### config.mk
export PLATFORM = asap7
export DESIGN_NAME = keypad_scanner
export DESIGN_NICKNAME = d
export VERILOG_FILES = /design/src/rtl/keypad_scanner.sv
export SDC_FILE = /design/constraint.sdc
export NUM_CORES = 1
export LEC_CHECK = 0
export BUFFER_PORTS_ARGS = -buffer_cell BUFx2_ASAP7_75t_R
export CAP_MARGIN = 20
export CORE_MARGIN = 1
export CORE_UTILIZATION = 50
export CORNER = BC
export CTS_BUF_LIST = BUFx4_ASAP7_75t_R BUFx8_ASAP7_75t_R
export DETAILED_ROUTE_END_ITERATION = 12
export PLACE_DENSITY = 0.72
export RECOVER_POWER = 25
export SLEW_MARGIN = 10
export SYNTH_ARGS = -nofsm -noshare
export SYNTH_HDL_FRONTEND = slang
export SYNTH_SLANG_ARGS = --single-unit
### constraint.sdc
# times in ps, capacitances in fF
create_clock -name clk5 -period 263 [get_ports clk5]
set_clock_uncertainty 10 [all_clocks]
set_input_delay 13.15 -clock clk5 [delete_from_list [all_inputs] [get_ports clk5]]
set_output_delay 13.15 -clock clk5 [all_outputs]
set_load 1 [all_outputs]
### src/rtl/keypad_scanner.sv
// keypad_scanner: scans a 4x4 active-low hex keypad one row at a time,
// debounces presses and releases on a slow scan tick, and shifts each
// accepted 4-bit key code into a 16-bit value register.
module keypad_scanner #(
    parameter int unsigned SCAN_DIV       = 625,
    parameter int unsigned DEBOUNCE_TICKS = 40
) (
    input  logic        clk5,
    input  logic        reset,
    input  logic [3:0]  col,
    output logic [3:0]  row,
    output logic        key_valid,
    output logic [3:0]  key_code,
    output logic [15:0] value,
    output logic        busy
);

    localparam int unsigned DIV_W = $clog2(SCAN_DIV);
    localparam int unsigned DEB_W = (DEBOUNCE_TICKS > 1) ? $clog2(DEBOUNCE_TICKS) : 1;
    localparam logic [DIV_W-1:0] DIV_LAST = DIV_W'(SCAN_DIV - 1);
    localparam logic [DEB_W-1:0] DEB_LAST = DEB_W'(DEBOUNCE_TICKS - 1);

    localparam logic [1:0] SCAN     = 2'd0;
    localparam logic [1:0] DEBOUNCE = 2'd1;
    localparam logic [1:0] HELD     = 2'd2;
    localparam logic [1:0] RELEASE  = 2'd3;

    logic [3:0]       col_m;
    logic [3:0]       col_s;
    logic [DIV_W-1:0] div_cnt;
    logic             tick;
    logic [1:0]       row_idx;
    logic [1:0]       state;
    logic [1:0]       state_next;
    logic [DEB_W-1:0] deb_cnt;
    logic [3:0]       cand_code;
    logic             any_low;
    logic [1:0]       col_idx;
    logic [3:0]       code;

    assign tick = (div_cnt == DIV_LAST);
    assign row  = ~(4'b0001 << row_idx);

    // Two-flop synchroniser for the asynchronous column lines.
    always_ff @(posedge clk5) begin
        if (reset) begin
            col_m <= 4'b1111;
            col_s <= 4'b1111;
        end else begin
            col_m <= col;
            col_s <= col_m;
        end
    end

    // Free-running scan tick divider.
    always_ff @(posedge clk5) begin
        if (reset) begin
            div_cnt <= '0;
        end else if (tick) begin
            div_cnt <= '0;
        end else begin
            div_cnt <= div_cnt + DIV_W'(1);
        end
    end

    // Column priority decode: lowest low column wins.
    always_comb begin
        col_idx = 2'd0;
        for (int i = 3; i >= 0; i--) begin
            if (!col_s[i]) begin
                col_idx = 2'(i);
            end
        end
        any_low = (col_s != 4'b1111);
        code    = {row_idx, col_idx};
    end

    // FSM next state; transitions only happen on scan ticks.
    always_comb begin
        state_next = state;
        if (tick) begin
            case (state)
                SCAN: begin
                    if (any_low) state_next = DEBOUNCE;
                end
                DEBOUNCE: begin
                    // all-high decodes to column 0, so any_low must gate the compare
                    if (!(any_low && code == cand_code)) begin
                        state_next = SCAN;
                    end else if (deb_cnt == DEB_LAST) begin
                        state_next = HELD;
                    end
                end
                HELD: begin
                    if (!any_low) state_next = RELEASE;
                end
                RELEASE: begin
                    if (any_low) begin
                        state_next = HELD;
                    end else if (deb_cnt == DEB_LAST) begin
                        state_next = SCAN;
                    end
                end
                default: state_next = SCAN;
            endcase
        end
    end

    // FSM state, row scan, debounce counter and accepted-key datapath.
    always_ff @(posedge clk5) begin
        if (reset) begin
            state     <= SCAN;
            busy      <= 1'b0;
            row_idx   <= 2'd0;
            deb_cnt   <= '0;
            cand_code <= 4'h0;
            key_valid <= 1'b0;
            key_code  <= 4'h0;
            value     <= 16'h0000;
        end else begin
            state     <= state_next;
            busy      <= (state_next != SCAN);
            key_valid <= 1'b0;
            if (tick) begin
                case (state)
                    SCAN: begin
                        if (any_low) begin
                            cand_code <= code;
                            deb_cnt   <= '0;
                        end else begin
                            row_idx <= row_idx + 2'd1;
                        end
                    end
                    DEBOUNCE: begin
                        if (any_low && code == cand_code) begin
                            if (deb_cnt == DEB_LAST) begin
                                key_valid <= 1'b1;
                                key_code  <= cand_code;
                                value     <= {value[11:0], cand_code};
                            end else begin
                                deb_cnt <= deb_cnt + DEB_W'(1);
                            end
                        end
                    end
                    HELD: begin
                        if (!any_low) deb_cnt <= '0;
                    end
                    RELEASE: begin
                        if (!any_low && deb_cnt != DEB_LAST) begin
                            deb_cnt <= deb_cnt + DEB_W'(1);
                        end
                    end
                    default: ;
                endcase
            end
        end
    end

endmodule

==> Word level (Yosys, flattened, before mapping) <==
Index checks and enable logic that the tools add are counted.
{ "classes": {"add_sub_neg": 3, "eq_ne": 13, "n_shift": 1, "mux": 19, "bitwise_logic": 5, "n_reduce_logical": 11} }
{ "ops": {"columns": ["cell", "n"], "rows": [
  ["2-to-1 mux 6 bit", 5],
  ["case mux 6 bit (4 select lines)", 1],
  ["2-to-1 mux 2 bit", 11],
  ["adder 10 x 1 -> 10 bit, second input constant", 1],
  ["equality test 10 bit, second input constant", 1],
  ["inequality test 2 bit, second input constant", 5],
  ["case mux 2 bit (4 select lines)", 1],
  ["adder 6 x 1 -> 6 bit, second input constant", 1],
  ["equality test 6 bit, second input constant", 1],
  ["inequality test 6 bit, second input constant", 1],
  ["AND reduction 3 bit", 2],
  ["AND reduction 6 bit", 1],
  ["equality test 2 bit, second input constant", 2],
  ["equality test 4 bit", 1],
  ["inequality test 4 bit, second input constant", 1],
  ["NOT 1 bit", 4],
  ["NOT 4 bit", 1],
  ["AND reduction 4 bit", 1],
  ["OR reduction 4 bit", 1],
  ["<< shifter 1 x 2 -> 4 bit, first input constant", 1],
  ["adder 2 x 1 -> 2 bit, second input constant", 1],
  ["equality test 2 x 1 -> 1 bit, second input constant", 1],
  ["logical AND 1 bit", 2],
  ["zero test 2 bit", 1],
  ["other kinds (4)", 4]
]} }
{ "totals": {"ff_bits": 54, "input_bits": 6, "out_inout_bits": 26, "wordCells": 63} }

==> Depth between registers and ports, before layout <==
Gate-level depths: netlist (run 1).
{ "logic_depth": {"depth_word": 10, "depth_mapped": 9, "mapped_depth_nobuf": 6} }

==> Worst setup path before layout (run 1) <==
OpenSTA, ideal clock, no wires.
{ "synth_path": {"path_type": "register -> register", "startpoint": "register div_cnt[1]", "endpoint": "register key_code[1]", "setup_ps": 15.2, "arrival_time_ps": 214.3, "required_time_ps": 237.8, "slack_ps": 23.5, "stages_incl_launch_ff": 10, "path_buffers": 3, "synth_period_minus_slack_ps": 239.5, "path_cell_list": "DFFHQNx1 -> NAND2x1 -> OR3x1 -> OR4x1 -> BUFx6f -> OR5x1 -> BUFx6f -> BUFx6f -> NAND2x1 -> OA211x2"} }
{ "synth_via": {"elab_chain_len": 2} }
{ "synth_rtl": {"columns": ["item", "line", "text"], "rows": [
  ["start, declared", "30", "logic [DIV_W-1:0] div_cnt;"],
  ["start signal, assigned", "62", "div_cnt <= div_cnt + DIV_W'(1);"],
  ["equality test 10 bit", "41", "assign tick = (div_cnt == DIV_LAST);"],
  ["AND reduction 4 bit (no source line)", null, null],
  ["end signal, assigned", "138", "key_code <= cand_code;"],
  ["end, declared", "13", "output logic [3:0] key_code,"]
]} }
Every way passes these cells.
A chain may end at the register's enable or synchronous reset.

==> Worst setup path after layout (run 1) <==
{ "layout_path": {"startpoint": "register deb_cnt[0]", "endpoint": "register busy"} }
{ "layout_via": {"elab_chain_len": 6, "elab_cells_between_ends": 8, "cone_classes": "eq/ne (1); mux (6); reduce/logical (1)"} }
{ "layout_rtl": {"columns": ["item", "line", "text"], "rows": [
  ["start, declared", "35", "logic [DEB_W-1:0] deb_cnt;"],
  ["start signal, assigned", "141", "deb_cnt <= deb_cnt + DEB_W'(1);"],
  ["start signal, assigned", "150", "deb_cnt <= deb_cnt + DEB_W'(1);"],
  ["equality test 6 bit *", "90, 100", null],
  ["2-to-1 mux 2 bit (on tied branches)", "100, 90", null],
  ["2-to-1 mux 2 bit (on tied branches)", "98, 88", null],
  ["case mux 2 bit (4 select lines) *", "82", "case (state)"],
  ["2-to-1 mux 2 bit *", "81", "if (tick) begin"],
  ["nonzero test 2 bit *", "122", "busy <= (state_next != SCAN);"],
  ["end signal, assigned", "122", null],
  ["end, declared", "15", "output logic busy"]
]} }
Every way passes the cells marked *; elsewhere a longest branch is shown, timed or not.

==> results.cfg, run 1 <==
[clock_network]
clkLatencyLatePin_ps = 44
tritoncts = done
cts_max_level = 2
cts_resized = 0
worst_setup_hold_path_clk_slew_ps = 22
root_buffer = BUFx4
cts_sinks = 50
numCtsBuffers = 5
maximum_root_to_sink_buffer_count = 2

[final_layout]
fraction_of_final_layout_cells_with_drive_strength_greater_than_1_pct = 35.9
fill_cells = 374
num_antenna_cells = 0
area.sequential_um2 = 14.6
areaGrowthSynthToFinish_pct = 13.3
num-nets-final = 317
multi_input_area_um2 = 16.7

[critical_path]
crit_fanout = 18
path_class = reg2reg
worst-path-buf-inv = 1
critical_path.endpoint_type = flip-flop
worst_path_dominant_cell_family = simple AND/OR/NAND/NOR gates
timing.critical_path.mode_cell = OR5x1
cp.required_ps = 289
cpMaxStageDelayCell = DFFHQNx1
critical-path-max-stage-delay_ps = 47
arrival_ps = 271
crit_path_cell_trace = OR3x1 > OR5x1 > OR5x1 > BUFx3 > AOI22x1 > AO221x2
crit_path_start_kind = flip-flop

[yosys]
yosysUniqueCellTypes = 31
synthCells = 270
synth_warnings = 1
synth_top_cell_by_area = DFFHQNx1
synth_async_sr_flop_share_pct = 0
synth.ff_latch_count = 50
synthDominantCellAreaShare_pct = 41.8
syn_avg_cell_area_um2 = 0.129
synth_most_common_cell = DFFHQNx1
yosysSeqAreaShare_pct = 41.8
synthFlopType = DFFHQNx1
synth.cells.most_frequent = DFFHQNx1, INVx1, NAND2x1
syn_area_um2 = 34.9
syn-num-nets = 276
post_synth_main_area_contributors = DFFHQNx1, NAND2x1, OA211x2

[status]
outcome = completed

[power]
pwr_density_cell_mw_per_mm2 = 12100
vdd_drop_max_mv = 3.60
leakage_nw = 25.4

[die]
die_height_um = 10.4
num_rows = 30
die_area_um2 = 107
fp.coreArea_um2 = 67.4
top_level_ports = 32
initial_core_util_pct = 51.8
chipWidth_um = 10.4

[grt]
grt_usage_pct = 6.66
grt_max_degree = 23
grt_overflow = 0
grt_pass1_wl_um = 953
grt_pass1_vias = 2207

[sta]
setup_total_negative_slack_ps = 0
worst_slew_pin_slew_ps = 54.7
final.hold.worst_slack_ps = 5.76
rsz_0062_raised_after_global_routing = false
worst_slew_margin_rel_pct = 82.9
fin_crit_sh_pct = 93.3
finalHoldViolations = 0
setup_violation_total_in_the_final_timing_report = 0
clock.fmax_ghz = 4.07
timing.final.crit_period_ps = 245
slew_violations = 0

[drt]
dr.first_iter.drc_count = 82
antenna_left = 0
m2_layer_wirelength_in_the_final_routing_um = 230
m3_wire_length_um = 279
total_m4_wirelength_after_detailed_routing_um = 32
drt-pass1-iter-count = 3
post_drt_wl_per_cell_um = 1.51
drt-total-wl_um = 563
post_drt_via_cell_ratio = 6.35
detail_route.drc_violations = 0
via_count = 2361

[min_path]
timing.hold.worst.class = in2reg

[placed_design]
dpl.hpwl_um = 399
port-buffer-count = 31
finalWeightedCongestion = 0.523

[job]
maxCapViolCount = 0
==> what timing repair did <==
action / 4_1_cts / 5_1_grt
setup buffers: 0 / 0
endpoints found under the hold margin: 7 / 0
hold buffers: 14 / 0
==> cell families (layout without fill, tap and decap cells) <==
logic type	Yosys count	count (layout)	share of synthesized area, %
and+or+nand+nor	99	99	25.8
buffers and inverters	60	102	10.4
AOI/OAI and AO/OA	53	53	18.4
DFF	50	50	41.8
xor gates and xnor gates	8	8	3.67
==> final cells by class <==
class	count	area share, %
flip-flops and latches	50	36.8
repair buffers	53	10.0
clock inverters	2	0.405
well taps	60	4.42
multi-input cells	160	42.2
inverters	41	4.53
clock buffers	6	1.55
==> stage by stage <==
step | utilization [%] | instance area [µm²] | std cells | power [W] | setup slack [ps]
after floorplan | - | 34.9 | 270 | 0.000328 | 23.5
after global routing | 58.7 | 39.6 | 372 | 0.000491 | 11.8
after CTS | 58.8 | 39.6 | 372 | 0.000481 | 19.6
final | 58.7 | 39.6 | 372 | 0.000479 | 17.5
after detailed placement | 56.1 | 37.8 | 350 | 0.000332 | 17.1
after global placement | 56.1 | 37.8 | 350 | 0.000332 | 20.2
==> layout by cell type (no fill, tap or decap), types with 5 or more instances in the layout <==
master / count
BUFx2: 46
BUFx3: 7
XNOR2x2: 7
INVx1: 41
AND2x2: 6
NAND2x1: 38
OA211x2: 24
AO21x1: 6
BUFx4: 6
AO221x1: 5
NOR2x1: 8
OR4x1: 7
OR3x1: 10
OR2x2: 11
AND3x1: 12
DFFHQNx1: 50
==> report_power, final <==
group | leakage [nW] | switching (W) | internal, W
clock | 0.571 | 0.0000946 | 0.0000594
combinational | 16.8 | 0.0000166 | 0.0000165
sequential | 8.00 | 0.00000419 | 0.000288
==> sequential cells by signal (all words and copies together), names as in the netlist <==
| signal | cells |
|---|---|
| col_m | 4 |
| col_s | 4 |
| deb_cnt | 6 |
| key_code | 3 |
| cand_code | 4 |
| row_idx | 2 |
| div_cnt | 10 |
| value | 13 |
| busy | 1 |
| state | 2 |
| key_valid | 1 |
==> metal layers <==
metal	track usage (%)	part of all wire (%)
M5	2.59	3.7
M7	0	0
M3	13.0	50
M2	15.0	41
M6	0	0
M4	2.05	5.7
==> tightest hold or removal path: stages <==
cell     delay, ps
BUFx2           10
BUFx2           22
BUFx2           20
AOI21x1          6
==> path summary, 6_finish.rpt <==
| kind | start | endpoint | slack [ps] | cells past startpoint |
|---|---|---|---|---|
| worst max-delay path | deb_cnt[0] | busy | 18 | 6 |
| worst min-delay path | reset | cand_code[0] | 6 | 4 |
| worst min register to register | col_m[3] | col_s[3] | 21 | 1 |
| worst max register to register | deb_cnt[0] | busy | 18 | 6 |
No activity file was read; power rests on OpenSTA's default activity.
==> run 2, diff against run 1 <==
- clock period: 263 -> 240 ps (I/O delays scaled with it)
==> run 2 against run 1 <==
Sequential cell count did not move. Sequential power rose by 9.2%. Setup slack got worse by 1.6 ps. First-iteration DRC count fell by 23%.
==> results.cfg, run 2 (synthesis results as in run 1) <==
[final_layout]
final_cell_mix = DFFHQNx1, BUFx2, INVx1
largest_register_ffs = 13
num-nets-final = 324
top_regs = value: 13 flops, div_cnt: 10 flops, deb_cnt: 6 flops
fill_cells = 376
num_antenna_cells = 0
area.sequential_um2 = 14.6
areaGrowthSynthToFinish_pct = 14.9
multi_input_area_um2 = 16.7
regMostFlops = value
fraction_of_final_layout_cells_with_drive_strength_greater_than_1_pct = 37.1
most_frequent_standard_cell_in_the_layout_excluding_fill_and_tap_cells = DFFHQNx1

[clock_network]
cts_resized = 0
cts_sinks = 50
root_buffer = BUFx4
hold_buffers = 14
worst_setup_hold_path_clk_slew_ps = 21
cts_max_level = 2
post-cts-setup-buffers = 0
tritoncts = done
maximum_root_to_sink_buffer_count = 2
numCtsBuffers = 5
clkLatencyLatePin_ps = 44

[sta]
rsz_0062_raised_after_global_routing = false
final.hold.worst_slack_ps = 5.68
timing.final.crit_period_ps = 224
setup_total_negative_slack_ps = 0
worst_slew_pin_slew_ps = 54.4
finalHoldViolations = 0
clock.fmax_ghz = 4.46
setup_violation_total_in_the_final_timing_report = 0
slew_violations = 0
fin_crit_sh_pct = 93.4
worst_slew_margin_rel_pct = 83.0

[drt]
post_drt_wl_per_cell_um = 1.51
detail_route.drc_violations = 0
drt-total-wl_um = 571
dr.first_iter.drc_count = 63
via_count = 2410
m3_wire_length_um = 276
post_drt_via_cell_ratio = 6.38
drt-pass1-iter-count = 4
antenna_left = 0
total_m4_wirelength_after_detailed_routing_um = 38
m2_layer_wirelength_in_the_final_routing_um = 234

[status]
outcome = completed

[critical_path]
crit_path_cell_trace = INVx1 > OR3x1 > OR4x1 > OR5x1 > BUFx3 > AOI22x1 > AO221x2
crit_path_start_kind = flip-flop
crit_fanout = 10
critical-path-max-stage-delay_ps = 46
regToRegSetupSlack_ps = 16
path_class = reg2reg
critical_path.endpoint_type = flip-flop
cp.required_ps = 266
arrival_ps = 250
cpMaxStageDelayCell = DFFHQNx1

[die]
num_rows = 30
chipWidth_um = 10.4
top_level_ports = 32
die_area_um2 = 107
initial_core_util_pct = 51.8
fp.coreArea_um2 = 67.4
die_height_um = 10.4

[placed_design]
finalWeightedCongestion = 0.513
port-buffer-count = 31
dpl.hpwl_um = 416

[grt]
grt_overflow = 0
grt_usage_pct = 6.64
grt_pass1_wl_um = 945
grt_max_degree = 25
grt_pass1_vias = 2220

[min_path]
timing.hold.worst.class = in2reg

[job]
maxCapViolCount = 0

[power]
pwr_density_cell_mw_per_mm2 = 12900
leakage_nw = 26.4
vdd_drop_max_mv = 3.87
-- run 2: cell types whose count changed in the layout (fill, tap and decap cells not counted) --
cell	delta
INVx3	-1
INVx4	+1
BUFx2	+1
BUFx6f	+1
BUFx3	+5
BUFx4	-1
-- run 2: worst paths after layout --
path / from / cells past startpoint / endpoint
setup / recovery: div_cnt[7] / 7 / busy
hold reg to reg: col_m[1] / 1 / col_s[1]
hold / removal: col[0] / 5 / col_m[0]
setup reg to reg: div_cnt[7] / 7 / busy
-- run 2: stage by stage --
step / setup WS, ps / cell area [µm²] / power [W] / instances / util [%]
after floorplan: 0.464 / 34.9 / 0.000359 / 270 / -
after global routing: 9.62 / 40.1 / 0.000529 / 378 / 59.6
final: 15.9 / 40.1 / 0.000517 / 378 / 59.6
after detailed placement: 13.4 / 38.5 / 0.000366 / 357 / 57.1
after CTS: 17.2 / 40.2 / 0.000520 / 378 / 59.6
after global placement: 16.5 / 38.5 / 0.000366 / 357 / 57.1
-- run 2: metal layers --
layer | vias to the layer above | track usage (%) | share of wire [%]
M1 | 1001 | - | -
M2 | 1275 | 14.9 | 41
M5 | 2 | 2.36 | 3.9
M4 | 29 | 2.12 | 6.7
M7 | - | 0 | 0
M3 | 103 | 13.0 | 48
M6 | 0 | 0 | 0
-- run 2: cell type report --
cell class / count / area share [%]
timing repair buffer: 60 / 11.5
sequential: 50 / 36.3
inverter: 41 / 4.47
multi-input combinational: 160 / 41.6
clock buffer: 5 / 1.27
clock inverter: 2 / 0.436
tap: 60 / 4.36
-- run 2: critical path: cells and delay by family, from the launching register on --
family | cells | cell delay, ps
AND/OR/NAND/NOR | 3 | 85
flip-flops | 1 | 46
buffers and inverters | 2 | 39
AO/OA/AOI/OAI | 2 | 35
-- run 2: report_power, final --
part           switching, W  leakage [nW]  internal (W)
clock              0.000103         0.511     0.0000558
sequential       0.00000327          8.00      0.000315
combinational     0.0000201          17.9     0.0000196
==> run 3, diff against run 2 <==
==> constraint.sdc (replaced) <==
# times in ps, capacitances in fF
create_clock -name clk5 -period 240 [get_ports clk5]
set_clock_uncertainty 10 [all_clocks]
set_input_delay 48 -clock clk5 [delete_from_list [all_inputs] [get_ports clk5]]
set_output_delay 48 -clock clk5 [all_outputs]
set_load 1 [all_outputs]
==> run 3 against run 2 <==
Die area unchanged. Sequential power about the same. Setup slack got worse by 6.7 ps. Sequential share of layout area increased by 0.81 points.
==> results.cfg, run 3 (synthesis results as in run 1) <==
[status]
outcome = completed

[clock_network]
cts_resized = 0
tritoncts = done
hold_buffers = 0
cts_max_level = 2
worst_setup_hold_path_clk_slew_ps = 21
root_buffer = BUFx4
maximum_root_to_sink_buffer_count = 2
clkLatencyLatePin_ps = 44
cts_sinks = 50
post-cts-setup-buffers = 0
numCtsBuffers = 5

[critical_path]
timing.critical_path.mode_cell = OR5x1
cpMaxStageDelayCell = DFFHQNx1
path_class = reg2reg
critical_path.endpoint_type = flip-flop
reg2regPathDepth = 6
critical_path.reg2reg.endpoint = value[14]
crit_path_start_kind = flip-flop
arrival_ps = 257
cp.required_ps = 266
regToRegSetupSlack_ps = 9
crit_path_cell_trace = OR3x1 > OR5x1 > OR5x1 > BUFx6f > NAND2x1 > OA211x2
worstSetupStartpoint = deb_cnt[0]
critical-path-max-stage-delay_ps = 47
r2r-start = deb_cnt[0]
crit_fanout = 25
crit_end = value[14]

[sta]
final.hold.worst_slack_ps = 5.58
worst_slew_margin_rel_pct = 83.4
fin_crit_sh_pct = 96.2
worst_slew_pin_slew_ps = 53.2
rsz_0062_raised_after_global_routing = false
setup_violation_total_in_the_final_timing_report = 0
setup_total_negative_slack_ps = 0
final.setup.worst_slack_ps = 9.19
slew_violations = 0
timing.final.crit_period_ps = 231
finalHoldViolations = 0
clock.fmax_ghz = 4.33

[grt]
grt_util_m4_pct = 2.38
grt_overflow = 0
globalRoutem3Util_pct = 12.9
globalRoute.busiestLayer = M2
grt_pass1_vias = 2203
use_m2_pct = 15.2
grt_usage_pct = 6.78
grt_pass1_wl_um = 954
grt_max_degree = 26

[die]
die_height_um = 10.4
fp.coreArea_um2 = 67.4
chipWidth_um = 10.4
num_rows = 30
initial_core_util_pct = 51.8
top_level_ports = 32
die_area_um2 = 107

[final_layout]
most_frequent_standard_cell_in_the_layout_excluding_fill_and_tap_cells = DFFHQNx1
areaGrowthSynthToFinish_pct = 12.4
final_cell_mix = DFFHQNx1, INVx1, NAND2x1
final_util_pct = 58.3
area.sequential_um2 = 14.6
multi_input_area_um2 = 16.7
num-nets-final = 311
fill_cells = 369
regMostFlops = value
finalInstanceArea_um2 = 39.3
num_antenna_cells = 0
largest_register_ffs = 13
fraction_of_final_layout_cells_with_drive_strength_greater_than_1_pct = 34.6
top_regs = value: 13 flops, div_cnt: 10 flops, deb_cnt: 6 flops

[drt]
drt-pass1-iter-count = 3
detail_route.drc_violations = 0
m3_wire_length_um = 268
post_drt_via_cell_ratio = 6.49
via_count = 2377
total_m4_wirelength_after_detailed_routing_um = 44
antenna_left = 0
m2_layer_wirelength_in_the_final_routing_um = 224
dr.first_iter.drc_count = 66
drt-total-wl_um = 558
post_drt_wl_per_cell_um = 1.52

[placed_design]
finalWeightedCongestion = 0.522
placement.setup.worst_slack_ps = 7.11
dpl.hpwl_um = 418
standard_cell_area_after_detailed_placement_um2 = 38.5
port-buffer-count = 31

[power]
pwr_density_cell_mw_per_mm2 = 13300
sw_share_pct = 24.0
power.sequential.fraction_pct = 61.0
power.share.combinational_pct = 6.8
intPower_w = 0.000397
power_frac_clock_pct = 32.2
vdd_drop_max_mv = 4.23
leakage_nw = 25.7
power.net_switching_w = 0.000125

[job]
maxCapViolCount = 0

[min_path]
timing.hold.worst.class = in2reg
==> run 3: changes by cell type in the layout (fill, tap and decap cells not counted) <==
| cell | change |
|---|---|
| BUFx4 | +1 |
| BUFx3 | -1 |
| BUFx2 | -12 |
| INVx3 | +1 |
| INVx4 | -1 |
==> run 3: worst max-delay path, delay by kind of cell (launching register included) <==
family	cells	cell delay, ps
AO/OA/AOI/OAI	1	20
buffers and inverters	1	22
flip-flops	1	47
AND/OR/NAND/NOR	4	119
==> run 3: cell type report <==
class | instances | share of cell area [%]
timing repair buffer | 47 | 9.32
inverter | 41 | 4.57
sequential | 50 | 37.1
clock inverter | 2 | 0.408
tap | 60 | 4.46
clock buffer | 6 | 1.56
multi-input combinational | 160 | 42.6
==> run 3: per-stage QoR <==
stage                     power (W)  instances
final                      0.000522        366
after global routing       0.000534        366
after detailed placement   0.000367        358
after global placement     0.000367        358
after floorplan            0.000359        270
after CTS                  0.000526        366
==> run 3: worst min path at each step <==
stage          startpoint  endpoint  cells after the start
5_1_grt            col[2]  col_m[2]                      2
4_1_cts            col[1]  col_m[1]                      2
2_1_floorplan    col_m[0]  col_s[0]                      1
3_3_place_gp     col_m[1]  col_s[1]                      1
6_report           col[1]  col_m[1]                      2
3_5_place_dp     col_m[1]  col_s[1]                      1
==> run 3: routing by layer <==
| layer | part of all wire, % | vias to the layer above |
|---|---|---|
| M3 | 48 | 105 |
| M7 | 0 | - |
| M2 | 40 | 1272 |
| M5 | 3.8 | 0 |
| M4 | 7.9 | 24 |
| M1 | - | 976 |
| M6 | 0 | 0 |
==> run 3: power groups by stage <==
| stage | Combinational, W | Sequential (W) | Clock [W] |
|---|---|---|---|
| 2_1_floorplan | 0.0000271 | 0.000332 | 0 |
| 3_3_place_gp | 0.0000356 | 0.000331 | 0 |
| 3_5_place_dp | 0.0000359 | 0.000331 | 0 |
| 4_1_cts | 0.0000360 | 0.000318 | 0.000171 |
| 5_1_grt | 0.0000375 | 0.000319 | 0.000178 |
| 6_report | 0.0000356 | 0.000318 | 0.000168 |
